`src/rtl/hazard_scoreboard.sv`:
```
// Per-register countdown scoreboard for load-use, branch, WAW and multiplier hazards.
// Stalls the instruction in IF/ID until every operand it needs can be forwarded.
module hazard_scoreboard #(
    parameter int NREG     = 32,
    parameter int AW       = 5,
    parameter int ALU_LAT  = 1,
    parameter int LOAD_LAT = 2,
    parameter int MUL_LAT  = 4,
    parameter int CW       = 3
) (
    input  logic          clk,
    input  logic          rst,
    input  logic          id_valid,
    input  logic [AW-1:0] id_rs,
    input  logic [AW-1:0] id_rt,
    input  logic          id_use_rs,
    input  logic          id_use_rt,
    input  logic          id_early,
    input  logic          id_regwrite,
    input  logic [AW-1:0] id_rd,
    input  logic [1:0]    id_class,
    input  logic          flush,
    output logic          pc_write,
    output logic          ifid_write,
    output logic          hold,
    output logic [15:0]   stall_count
);

    // Register 0 is never tracked, so the array starts at 1.
    logic [CW-1:0] cnt_q [1:NREG-1];
    logic [CW-1:0] cnt_d [1:NREG-1];
    logic [CW-1:0] mul_busy_q, mul_busy_d;
    logic [15:0]   stall_count_q, stall_count_d;

    logic [CW-1:0] lat;
    logic [CW-1:0] rs_cnt, rt_cnt, rd_cnt;
    logic          rs_haz, rt_haz, waw_haz, mul_haz;
    logic          stall, issue;

    always_comb begin
        case (id_class)
            2'd1:    lat = CW'(LOAD_LAT);
            2'd2:    lat = CW'(MUL_LAT);
            default: lat = CW'(ALU_LAT);
        endcase
    end

    // Index 0 is left out of the loop, so reads of r0 return zero.
    always_comb begin
        rs_cnt = '0;
        rt_cnt = '0;
        rd_cnt = '0;
        for (int r = 1; r < NREG; r++) begin
            if (id_rs == AW'(r)) rs_cnt = cnt_q[r];
            if (id_rt == AW'(r)) rt_cnt = cnt_q[r];
            if (id_rd == AW'(r)) rd_cnt = cnt_q[r];
        end
    end

    // An EX-stage consumer can take the value forwarded in the producer's last cycle.
    always_comb begin
        rs_haz  = id_use_rs && (id_rs != '0) &&
                  (id_early ? (rs_cnt != '0) : (rs_cnt > CW'(1)));
        rt_haz  = id_use_rt && (id_rt != '0) &&
                  (id_early ? (rt_cnt != '0) : (rt_cnt > CW'(1)));
        waw_haz = id_regwrite && (id_rd != '0) && (rd_cnt > lat);
        mul_haz = (id_class == 2'd2) && (mul_busy_q != '0);
        stall   = id_valid && !flush && (rs_haz || rt_haz || waw_haz || mul_haz);
        issue   = id_valid && !flush && !stall;
    end

    always_comb begin
        for (int r = 1; r < NREG; r++) begin
            cnt_d[r] = (cnt_q[r] != '0) ? cnt_q[r] - CW'(1) : '0;
            if (issue && id_regwrite && (id_rd == AW'(r))) cnt_d[r] = lat;
        end
        mul_busy_d = (mul_busy_q != '0) ? mul_busy_q - CW'(1) : '0;
        if (issue && (id_class == 2'd2)) mul_busy_d = CW'(MUL_LAT);
        stall_count_d = stall_count_q;
        if (stall && (stall_count_q != 16'hFFFF)) stall_count_d = stall_count_q + 16'd1;
    end

    always_ff @(posedge clk or negedge rst) begin
        if (!rst) begin
            for (int r = 1; r < NREG; r++) cnt_q[r] <= '0;
            mul_busy_q    <= '0;
            stall_count_q <= '0;
        end else begin
            for (int r = 1; r < NREG; r++) cnt_q[r] <= cnt_d[r];
            mul_busy_q    <= mul_busy_d;
            stall_count_q <= stall_count_d;
        end
    end

    assign pc_write    = !stall;
    assign ifid_write  = !stall;
    assign hold        = stall;
    assign stall_count = stall_count_q;

endmodule
```
`config.mk`:
```
export PLATFORM = ihp-sg13g2
export DESIGN_NAME = hazard_scoreboard
export DESIGN_NICKNAME = d
export VERILOG_FILES = /design/src/rtl/hazard_scoreboard.sv
export SDC_FILE = /design/constraint.sdc
export NUM_CORES = 1
export LEC_CHECK = 0
export BUFFER_PORTS_ARGS = -buffer_cell sg13g2_buf_2
export CORE_AREA = 18 18 201 204
export DETAILED_ROUTE_END_ITERATION = 10
export DIE_AREA = 0 0 219 222
export GPL_TIMING_DRIVEN = 0
export PLACE_DENSITY_LB_ADDON = 0.08
export SYNTH_ARGS = -nofsm -noshare
export SYNTH_HDL_FRONTEND = slang
export SYNTH_SLANG_ARGS = --single-unit
```
`constraint.sdc`:
```
create_clock -name clk -period 5.5 [get_ports clk]
set_input_delay 0 -clock clk [delete_from_list [all_inputs] [get_ports clk]]
set_output_delay 0 -clock clk [all_outputs]
set_load 0.1 [all_outputs]
```
==> run summary, run 1 <==
Finish
* 1,282 — nets
* 10.0% — layout overhead on the synthesized area
* 5490 um2 — storage element area
* 54.6% — share of the core filled with cells in the final layout
* 1,907 — Filler cells
* 11.6% — ratio of cells with drive above 1 in the final layout
* 9070 um2 — total area of multi-input combinational cells
* 18,100 um2 — area of all placed cells without fillers
* 1,255 — final std cells w/o fill
* 0 — diode insertion count for antenna repair

Status
* finished, violations left — status
* max-fanout violations — failing checks

Synthesis
* 33.4% — post-synth top area share
* 1 — Yosys warnings
* 33.4% — proportion of synthesized chip area in sequential cells
* sg13g2_dfrbpq_1 — Synth Flop Type
* sg13g2_o21ai_1 — most common cell in the synthesized netlist
* sg13g2_dfrbpq_1 33%, sg13g2_mux2_1 11%, sg13g2_o21ai_1 6.8% — cell types with the largest area share after synthesis
* 112 — number of storage elements in the synthesis netlist
* 36 — Yosys cell types
* 14.6 um2 — average footprint of a synthesized cell
* 124 x sg13g2_o21ai_1, 112 x sg13g2_dfrbpq_1, 102 x sg13g2_mux2_1 — most instantiated cells after synthesis
* sg13g2_dfrbpq_1 — cell taking the most area after synthesis
* 1,125 — number of instances in the synthesized netlist
* 16,400 um2 — cell area after synthesis
* 1,150 — syn_nets

Timing
* 317 MHz — fmax
* 28.5 ps — Hold Worst Slack
* 57.4% — final critical-path share of the clock period
* 420 ps — pin slew with the least headroom to its limit
* 0 — count of endpoints failing setup in the final report
* 0 — number of hold violations in the final report
* no — setup repair after global routing missed its margin
* 0 — final max-slew violation count
* 3160 ps — minimum period implied by the final worst setup slack
* 0 ps — total negative slack
* 2340 ps — PnR worst setup slack
* 4.27 ps — Post-Route Skew
* 1 — pins over their fanout limit
* 83.2% — worst relative slew slack

Hold path
* input pin to flip-flop — classification of the worst-slack hold path
* id_class[0] — Hold Path Origin

Setup path
* 5500 ps — data required time at the worst endpoint
* input pin to primary output — type of the worst setup path
* 8 — maximum fanout along the worst path
* cnt_q[60] — launching point of the worst reg2reg path
* 250 ps — CP max stage delay
* buffers and inverters — cell family with the largest share of critical-path delay
* sg13g2_buf_1 — cell type of the slowest stage on the worst timing path
* primary output — Setup crit end kind
* 13 — buffering stage count on the worst path with inverters included
* 3160 ps — crit path DAT
* buf_8 > buf_1 > buf_8 > buf_1 > buf_2 > buf_1 > o21ai_1 > a221oi_1 > nand4_1 > nor3_1 > a21o_1 > a221oi_1 > nand2b_1 > buf_8 > buf_1 > buf_16 > buf_4 > buf_1 > nand2_1 > buf_1 > buf_2 — CP Cell Sequence
* id_rd[4] — worst setup path startpoint
* sg13g2_buf_1 — cell type with the highest occurrence count on the critical path
* input pin — critical path launch point type

Place
* 0.661 — GP Congestion
* 2230 ps — dpl ws
* 30 — count of buffers from port buffering
* 17,300 um2 — standard cell area after detailed placement
* 40.0 mm — DP HPWL
* 1,236 — dpl cells

Clock network
* sg13g2_buf_8 — CTS root buf
* 30 ps — clock transition at the registers of the reported paths
* 112 — # clock sinks
* 0 — CTS resizes
* 0 — number of post-CTS setup repair buffers
* 2 — worst-case clock buffer depth
* 4 — htree depth
* 300 ps — clock latency reported for the late side of the worst-skew pair
* done — clock tree from TritonCTS
* 17 — TritonCTS buffer count

Detailed routing
* 7.64 — routed via count divided by cell count
* 50.9 mm — final routed wirelength across all metal layers
* 5 — number of optimization iterations in the first detailed-route pass
* 914 — detailed router's first-iteration violation count
* 0 — DRT antenna net count
* 40.5 um — Avg WL per Cell
* 9,584 — count of vias placed by the detailed router
* 0 — number of remaining DRC errors

Pwr
* 2.34 mV — maximum vdd ir drop
* 1030 nW — static leakage
* 2.09 mW — final total power
* 116 nW/um2 — PwrDens

Global route
* 9,169 — number of global-route vias before repair
* 17 — pin count of the biggest net entering global routing
* 0 — initial antenna violation count
* 73.1 mm — wire length of the first global-routing pass
* 0 — Remaining Overflow, GRT
* 13.9% — Tot GR Track Use

Die
* 48,600 um2 — area enclosed by the die boundary
* 33,100 um2 — core footprint
* 219 um — die width
* 0 — Well Taps
* 49.6% — initial cell density of the core
* 48 — Std-Cell Rows
* 222 um — vertical die dimension
* 44 — top-level I/O count

Run
* 0 — max-capacitance violation count

-- report_power, final --
| part | switching (mW) | total [mW] | internal (mW) |
|---|---|---|---|
| combinational | 0.188 | 0.282 | 0.0938 |
| sequential | 0.0110 | 1.13 | 1.12 |
| clock | 0.238 | 0.674 | 0.436 |
-- per-layer routing --
layer,global-route usage [%],wire length (um),vias up
Metal5,0.136,632,-
Metal4,2.85,5880,68
Metal3,23.1,23400,717
Metal2,30.8,21000,4492
Metal1,-,-,4307
-- path summary, 6_finish.rpt --
| path | end | slack, ps | cells after the start |
|---|---|---|---|
| min in group asynchronous | cnt_q[83] | 80 | 2 |
| setup / recovery | pc_write | 2340 | 21 |
| hold reg to reg | stall_count[9] | 290 | 1 |
| hold / removal | cnt_q[92] | 30 | 5 |
| max in group asynchronous | cnt_q[70] | 4780 | 4 |
| setup reg to reg | cnt_q[46] | 2480 | 15 |
-- area by class of cell --
type | count | share of cell area, %
sequential | 112 | 30.4
timing repair buffer | 113 | 4.94
buffer | 138 | 8.79
inverter | 50 | 1.53
multi-input combinational | 825 | 50.2
clock buffer | 17 | 4.15
-- repair_timing --
item                                   4_1_cts  5_1_grt
hold buffers                                 2        0
setup endpoints to repair                    0        0
endpoints found under the hold margin        1        0
-- tightest hold or removal path, delay by kind of cell --
| family | cells | cell delay [ps] |
|---|---|---|
| buffers and inverters | 2 | 170 |
| AOI/OAI and AO/OA | 1 | 50 |
| and+or+nand+nor | 2 | 80 |
-- cells by family (layout without fill, tap and decap cells) --
logic type,count (synthesis),after routing,synth area share [%]
compound gates,233,233,14.1
mux,104,104,11.7
simple gates,477,477,28.4
flops,112,112,33.4
xor+xnor,11,11,0.972
buf+inv,188,318,11.3
-- state kept, by name (all words and copies together), names as in the netlist --
signal	flops
cnt_q	93
stall_count	16
mul_busy_q	3
-- cell usage in the layout, fill, tap and decap left out, types with 18 or more instances in the layout --
cell type	Yosys	final
sg13g2_and2_1	31	31
sg13g2_nand3_1	44	44
sg13g2_a22oi_1	38	38
sg13g2_nor3_1	28	28
sg13g2_nor2b_1	44	44
sg13g2_buf_16	4	20
sg13g2_a21o_1	24	24
sg13g2_buf_1	69	150
sg13g2_o21ai_1	124	124
sg13g2_nor2_1	62	62
sg13g2_mux2_1	102	102
sg13g2_nand4_1	51	51
sg13g2_nand2_1	76	76
sg13g2_buf_4	18	18
sg13g2_nand2b_1	34	34
sg13g2_inv_1	48	48
sg13g2_a21oi_1	38	38
sg13g2_dfrbpq_1	112	112
sg13g2_buf_2	32	62
(Power assumes the default switching activity.)
==> run 2, diff against run 1 <==
==> constraint.sdc (replaced) <==
create_clock -name clk -period 3.3 [get_ports clk]
set_input_delay 0 -clock clk [delete_from_list [all_inputs] [get_ports clk]]
set_output_delay 0 -clock clk [all_outputs]
set_load 0.1 [all_outputs]
==> run summary, run 2 (same netlist as run 1, synthesis figures left out) <==
Status
* finished, violations left — status
* max-fanout violations — failing checks

Hold path
* input pin to flip-flop — classification of the worst-slack hold path

Detailed routing
* 20.9 mm — routed length on Metal2, -0.25%
* 5 — number of optimization iterations in the first detailed-route pass, unchanged
* 50.9 mm — final routed wirelength across all metal layers, about the same
* 0 — number of remaining DRC errors, unchanged
* 5.94 mm — Metal4 layer wire length in the routed design, +0.97%
* 9,594 — count of vias placed by the detailed router, +0.10%
* 0 — DRT antenna net count, unchanged
* 40.6 um — Avg WL per Cell, about the same
* 7.64 — routed via count divided by cell count, +0.10%
* 918 — detailed router's first-iteration violation count, +0.44%
* 23.4 mm — total length of routed Metal3 wires, +0.12%

Clock network
* 30 ps — clock transition at the registers of the reported paths, about the same
* 4 — htree depth, unchanged
* 300 ps — clock latency reported for the late side of the worst-skew pair, about the same
* done — clock tree from TritonCTS
* 2 — worst-case clock buffer depth, unchanged
* sg13g2_buf_8 — CTS root buf
* 112 — # clock sinks, unchanged
* 17 — TritonCTS buffer count, unchanged

Timing
* 0 — count of endpoints failing setup in the final report, unchanged
* 91.7% — final critical-path share of the clock period
* no — setup repair after global routing missed its margin
* 3030 ps — minimum period implied by the final worst setup slack
* 0 — final max-slew violation count, unchanged
* 1 — pins over their fanout limit, unchanged
* 330 MHz — fmax
* 0 — number of hold violations in the final report, unchanged
* 29.9 ps — Hold Worst Slack, +1.41 ps
* 414 ps — pin slew with the least headroom to its limit, -6.42 ps
* 4.62 ps — Post-Route Skew, +0.353 ps
* 83.5% — worst relative slew slack, +0.26 points
* 0 ps — total negative slack, unchanged

Finish
* sg13g2_buf_1 — most frequent standard cell in the layout excluding fill and tap cells
* 1,907 — Filler cells, unchanged
* 54.6% — share of the core filled with cells in the final layout, about the same
* 0 — diode insertion count for antenna repair, unchanged
* 10.0% — layout overhead on the synthesized area, about the same
* 93 — max FFs per register, unchanged
* 11.7% — ratio of cells with drive above 1 in the final layout, +0.080 points
* cnt_q — Most flops, register
* 149 x sg13g2_buf_1, 124 x sg13g2_o21ai_1, 112 x sg13g2_dfrbpq_1, 102 x sg13g2_mux2_1, 76 x sg13g2_nand2_1 — highest-count cells in the layout ignoring fill and taps
* 1,282 — nets, unchanged

Pwr
* 3.48 mW — final total power, +67%
* 1030 nW — static leakage, about the same
* 193 nW/um2 — PwrDens, +67%
* 32.3% — power share of the clock group, about the same
* 54.3% — part of the power in registers, about the same
* 729 uW — net switching power figure, +67%
* 2.75 mW — total internal power, +67%
* 13.5% — Comb power frac, about the same
* 3.91 mV — maximum vdd ir drop, +67%
* 20.9% — switching fraction of total power, +0.033 points

Die
* 48 — Std-Cell Rows, unchanged
* 33,100 um2 — core footprint, unchanged
* 222 um — vertical die dimension, unchanged
* 219 um — die width, unchanged
* 48,600 um2 — area enclosed by the die boundary, unchanged
* 44 — top-level I/O count, unchanged
* 49.6% — initial cell density of the core, unchanged
* 0 — Well Taps, unchanged

Setup path
* sg13g2_nor3_1 — cell type of the slowest stage on the worst timing path
* 3030 ps — crit path DAT, -130 ps
* sg13g2_buf_1 — cell type with the highest occurrence count on the critical path
* 220 ps — CP max stage delay, -30 ps
* input pin — critical path launch point type
* buf_8 > buf_1 > buf_8 > buf_1 > buf_2 > buf_1 > o21ai_1 > a221oi_1 > nand4_1 > nor3_1 > a21o_1 > a221oi_1 > nand2b_1 > buf_8 > buf_2 > buf_16 > buf_4 > buf_1 > nand2_1 > buf_1 > buf_2 — CP Cell Sequence
* primary output — Setup crit end kind
* 8 — maximum fanout along the worst path, unchanged
* input pin to primary output — type of the worst setup path
* 3300 ps — data required time at the worst endpoint, -2200 ps

Global route
* 9,169 — number of global-route vias before repair, unchanged
* 13.9% — Tot GR Track Use, unchanged
* 17 — pin count of the biggest net entering global routing, unchanged
* 73.1 mm — wire length of the first global-routing pass, unchanged
* 0 — Remaining Overflow, GRT, unchanged
* 0 — initial antenna violation count, unchanged

Place
* 30 — count of buffers from port buffering, unchanged
* 0.661 — GP Congestion, unchanged
* 40.0 mm — DP HPWL, unchanged

Run
* 0 — max-capacitance violation count, unchanged

[run 2: changes by cell type in the layout (fill, tap and decap cells not counted)]
cell,previous run,this run
sg13g2_buf_1,150,149
sg13g2_buf_2,62,63
[run 2: power by group through the flow]
stage	registers, mW	clock network (mW)	logic, mW
floorplan	1.99	0	0.228
global placement	1.91	0	0.428
detailed placement	1.91	0	0.459
CTS	1.89	1.13	0.460
global route	1.89	1.18	0.489
finish	1.89	1.12	0.469
[run 2: through the flow]
step / worst slack, ps / area, um2 / std cells
2_1_floorplan: 919 / 16400 / 1125
3_3_place_gp: 914 / 16700 / 1155
3_5_place_dp: 28.8 / 17300 / 1236
4_1_cts: 255 / 18100 / 1255
5_1_grt: 130 / 18100 / 1255
6_report: 272 / 18100 / 1255
[run 2: metal layers]
layer | track usage [%] | up-vias | part of all wire [%]
Metal5 | 0.136 | - | 1.2
Metal4 | 2.85 | 66 | 12
Metal3 | 23.1 | 723 | 46
Metal2 | 30.8 | 4499 | 41
Metal1 | - | 4306 | -
[run 2: layout make-up]
cell class / instances / area, um2 / share of cell area, %
timing repair buffer: 113 / 894 / 4.95
sequential: 112 / 5490 / 30.4
multi-input combinational: 825 / 9070 / 50.2
inverter: 50 / 276 / 1.53
buffer: 138 / 1590 / 8.79
clock buffer: 17 / 749 / 4.15
[run 2: worst paths after layout]
kind	startpoint	to	slack, ps	cells past startpoint
worst max-delay path	id_rd[4]	pc_write	270	21
worst min register to register	stall_count[9]	stall_count[9]	290	1
worst max register to register	cnt_q[60]	cnt_q[45]	400	15
max in group asynchronous	rst	cnt_q[70]	2580	4
worst min-delay path	id_class[0]	cnt_q[92]	30	5
min in group asynchronous	rst	cnt_q[83]	80	2
[run 2: repair_timing]
action / 4_1_cts / 5_1_grt
hold endpoints to repair: 1 / 0
resized for setup: 0 / 1
hold buffers: 2 / 0
endpoints found under the setup margin: 0 / 1
setup buffers: 0 / 0
[run 2: worst max-delay path: cells and delay by family]
kind,cells,cell delay [ps]
simple gates,4,570
buf+inv,13,1890
compound gates,4,550
==> run 3, diff against run 2 <==
--- a/config.mk
+++ b/config.mk
@@ -6,9 +6,9 @@
 export NUM_CORES = 1
 export LEC_CHECK = 0
 export BUFFER_PORTS_ARGS = -buffer_cell sg13g2_buf_2
-export CORE_AREA = 18 18 201 204
+export CORE_AREA = 20 20 203 206
 export DETAILED_ROUTE_END_ITERATION = 10
-export DIE_AREA = 0 0 219 222
+export DIE_AREA = 0 0 223 226
 export GPL_TIMING_DRIVEN = 0
 export PLACE_DENSITY_LB_ADDON = 0.08
 export SYNTH_ARGS = -nofsm -noshare
==> run summary, run 3 (same netlist as run 1, synthesis figures left out) <==
Die
* 50,400 um2 — area enclosed by the die boundary, +3.7%
* 33,100 um2 — core footprint, unchanged
* 49.6% — initial cell density of the core, unchanged
* 223 um — die width, +1.8%
* 44 — top-level I/O count, unchanged
* 0 — Well Taps, unchanged
* 48 — Std-Cell Rows, unchanged
* 226 um — vertical die dimension, +1.8%

Clock network
* done — clock tree from TritonCTS
* sg13g2_buf_8 — CTS root buf
* 112 — # clock sinks, unchanged
* 4 — htree depth, unchanged
* 310 ps — clock latency reported for the late side of the worst-skew pair, about the same
* 30 ps — clock transition at the registers of the reported paths, about the same
* 2 — worst-case clock buffer depth, unchanged
* 17 — TritonCTS buffer count, unchanged

Finish
* 1,927 — Filler cells, +1.0%
* 151 x sg13g2_buf_1, 124 x sg13g2_o21ai_1, 112 x sg13g2_dfrbpq_1, 102 x sg13g2_mux2_1, 76 x sg13g2_nand2_1 — highest-count cells in the layout ignoring fill and taps
* 10.2% — layout overhead on the synthesized area
* 1,285 — nets, +0.23%
* 54.7% — share of the core filled with cells in the final layout, +0.093 points
* 1,258 — final std cells w/o fill, +0.24%
* 93 — max FFs per register, unchanged
* 5490 um2 — storage element area, unchanged
* 9070 um2 — total area of multi-input combinational cells, unchanged
* 18,100 um2 — area of all placed cells without fillers, +0.17%
* sg13g2_buf_1 — most frequent standard cell in the layout excluding fill and tap cells
* 11.7% — ratio of cells with drive above 1 in the final layout, -0.028 points
* cnt_q — Most flops, register
* 0 — diode insertion count for antenna repair, unchanged

Global route
* 0 — initial antenna violation count, unchanged
* 0 — Remaining Overflow, GRT, unchanged
* 13.3% — Tot GR Track Use, -0.64 points
* 72.5 mm — wire length of the first global-routing pass, -0.86%
* 17 — pin count of the biggest net entering global routing, unchanged
* 9,168 — number of global-route vias before repair, -0.011%

Place
* 40.4 mm — DP HPWL, +1.0%
* 30 — count of buffers from port buffering, unchanged
* 17,300 um2 — standard cell area after detailed placement, about the same
* 1,238 — dpl cells, +0.16%
* 0.663 — GP Congestion, +0.35%
* 54.5 ps — dpl ws, +25.7 ps

Detailed routing
* 40.2 um — Avg WL per Cell, -0.86%
* 7.52 — routed via count divided by cell count, -1.6%
* 0 — number of remaining DRC errors, unchanged
* 50.6 mm — final routed wirelength across all metal layers, -0.62%
* 9,462 — count of vias placed by the detailed router, -1.4%
* 770 — detailed router's first-iteration violation count, -16%
* 5 — number of optimization iterations in the first detailed-route pass, unchanged
* 0 — DRT antenna net count, unchanged

Timing
* 3.98 ps — Post-Route Skew, -0.645 ps
* no — setup repair after global routing missed its margin
* 3110 ps — minimum period implied by the final worst setup slack, +86.1 ps
* 94.4% — final critical-path share of the clock period, +2.6 points
* 32.8 ps — Hold Worst Slack, +2.89 ps
* 0 — count of endpoints failing setup in the final report, unchanged
* 0 ps — total negative slack, unchanged
* 0 — final max-slew violation count, unchanged
* 0 — number of hold violations in the final report, unchanged
* 408 ps — pin slew with the least headroom to its limit, -6.35 ps
* 186 ps — PnR worst setup slack, -86.1 ps
* 321 MHz — fmax, -2.8%
* 1 — pins over their fanout limit, unchanged
* 83.7% — worst relative slew slack, +0.25 points

Pwr
* 3.48 mW — final total power, about the same
* 5.94 mV — maximum vdd ir drop, +52%
* 1020 nW — static leakage, -0.55%
* 193 nW/um2 — PwrDens, -0.15%

Setup path
* input pin to primary output — type of the worst setup path
* 3300 ps — data required time at the worst endpoint, about the same
* primary output — Setup crit end kind
* 3110 ps — crit path DAT, +80 ps
* id_rd[2] — worst setup path startpoint
* 8 — maximum fanout along the worst path, unchanged
* dlygate4sd3_1 > buf_4 > buf_8 > buf_1 > nand2b_1 > buf_4 > buf_1 > nor2_1 > or4_1 > nor3_1 > a21o_1 > a221oi_1 > nand2b_1 > buf_8 > buf_2 > buf_16 > buf_4 > buf_1 > nand2_1 > buf_1 > buf_2 — CP Cell Sequence
* 360 ps — CP max stage delay, +140 ps
* cnt_q[84] — launching point of the worst reg2reg path
* input pin — critical path launch point type
* sg13g2_dlygate4sd3_1 — cell type of the slowest stage on the worst timing path
* 320 ps — R2R setup slack, -80 ps
* sg13g2_buf_1 — cell type with the highest occurrence count on the critical path

Hold path
* id_class[0] — Hold Path Origin
* input pin to flip-flop — classification of the worst-slack hold path

Status
* finished, violations left — status
* max-fanout violations — failing checks

Run
* 0 — max-capacitance violation count, unchanged

## run 3: changes by cell type in the layout (fill, tap and decap cells not counted), sizes merged
cell and delta:
buf +2, dlygate4sd3 +1
## run 3: repair_timing
item                                    in CTS  in global routing
gates resized for setup                      0                  1
endpoints found under the hold margin        2                  0
endpoints found under the setup margin       0                  3
hold buffers                                 3                  0
setup buffers                                0                  0
## run 3: final timing paths
check / end / depth (start not counted)
hold reg to reg: stall_count[8] / 1
setup / recovery: pc_write / 21
setup reg to reg: cnt_q[45] / 15
hold / removal: mul_busy_q[2] / 5
min in group asynchronous: stall_count[9] / 3
max in group asynchronous: cnt_q[1] / 5
## run 3: worst max-delay path: cells and delay by family
kind                   cells  cell delay, ps
buffers and inverters     13            2030
AND/OR/NAND/NOR            6             830
AO/OA/AOI/OAI              2             240
## run 3: cell type report
class                           count  share of cell area (%)
Inverter                           50                    1.52
Multi-Input combinational cell    825                    50.1
Sequential cell                   112                    30.3
Timing Repair Buffer              116                    5.11
Clock buffer                       17                    4.14
Buffer                            138                    8.77
## run 3: metal layers
layer	vias up	wire (um)	GRT usage, %	share of wire, %
Metal1	4297	-	-	-
Metal2	4418	20700	29.0	41
Metal3	683	23200	22.3	46
Metal4	64	5930	2.22	12
Metal5	-	789	0.344	1.6
## run 3: report_power, final
| part | switching [mW] | internal (mW) |
|---|---|---|
| Combinational | 0.309 | 0.157 |
| Clock | 0.401 | 0.727 |
| Sequential | 0.0185 | 1.87 |
| Total | 0.729 | 2.75 |
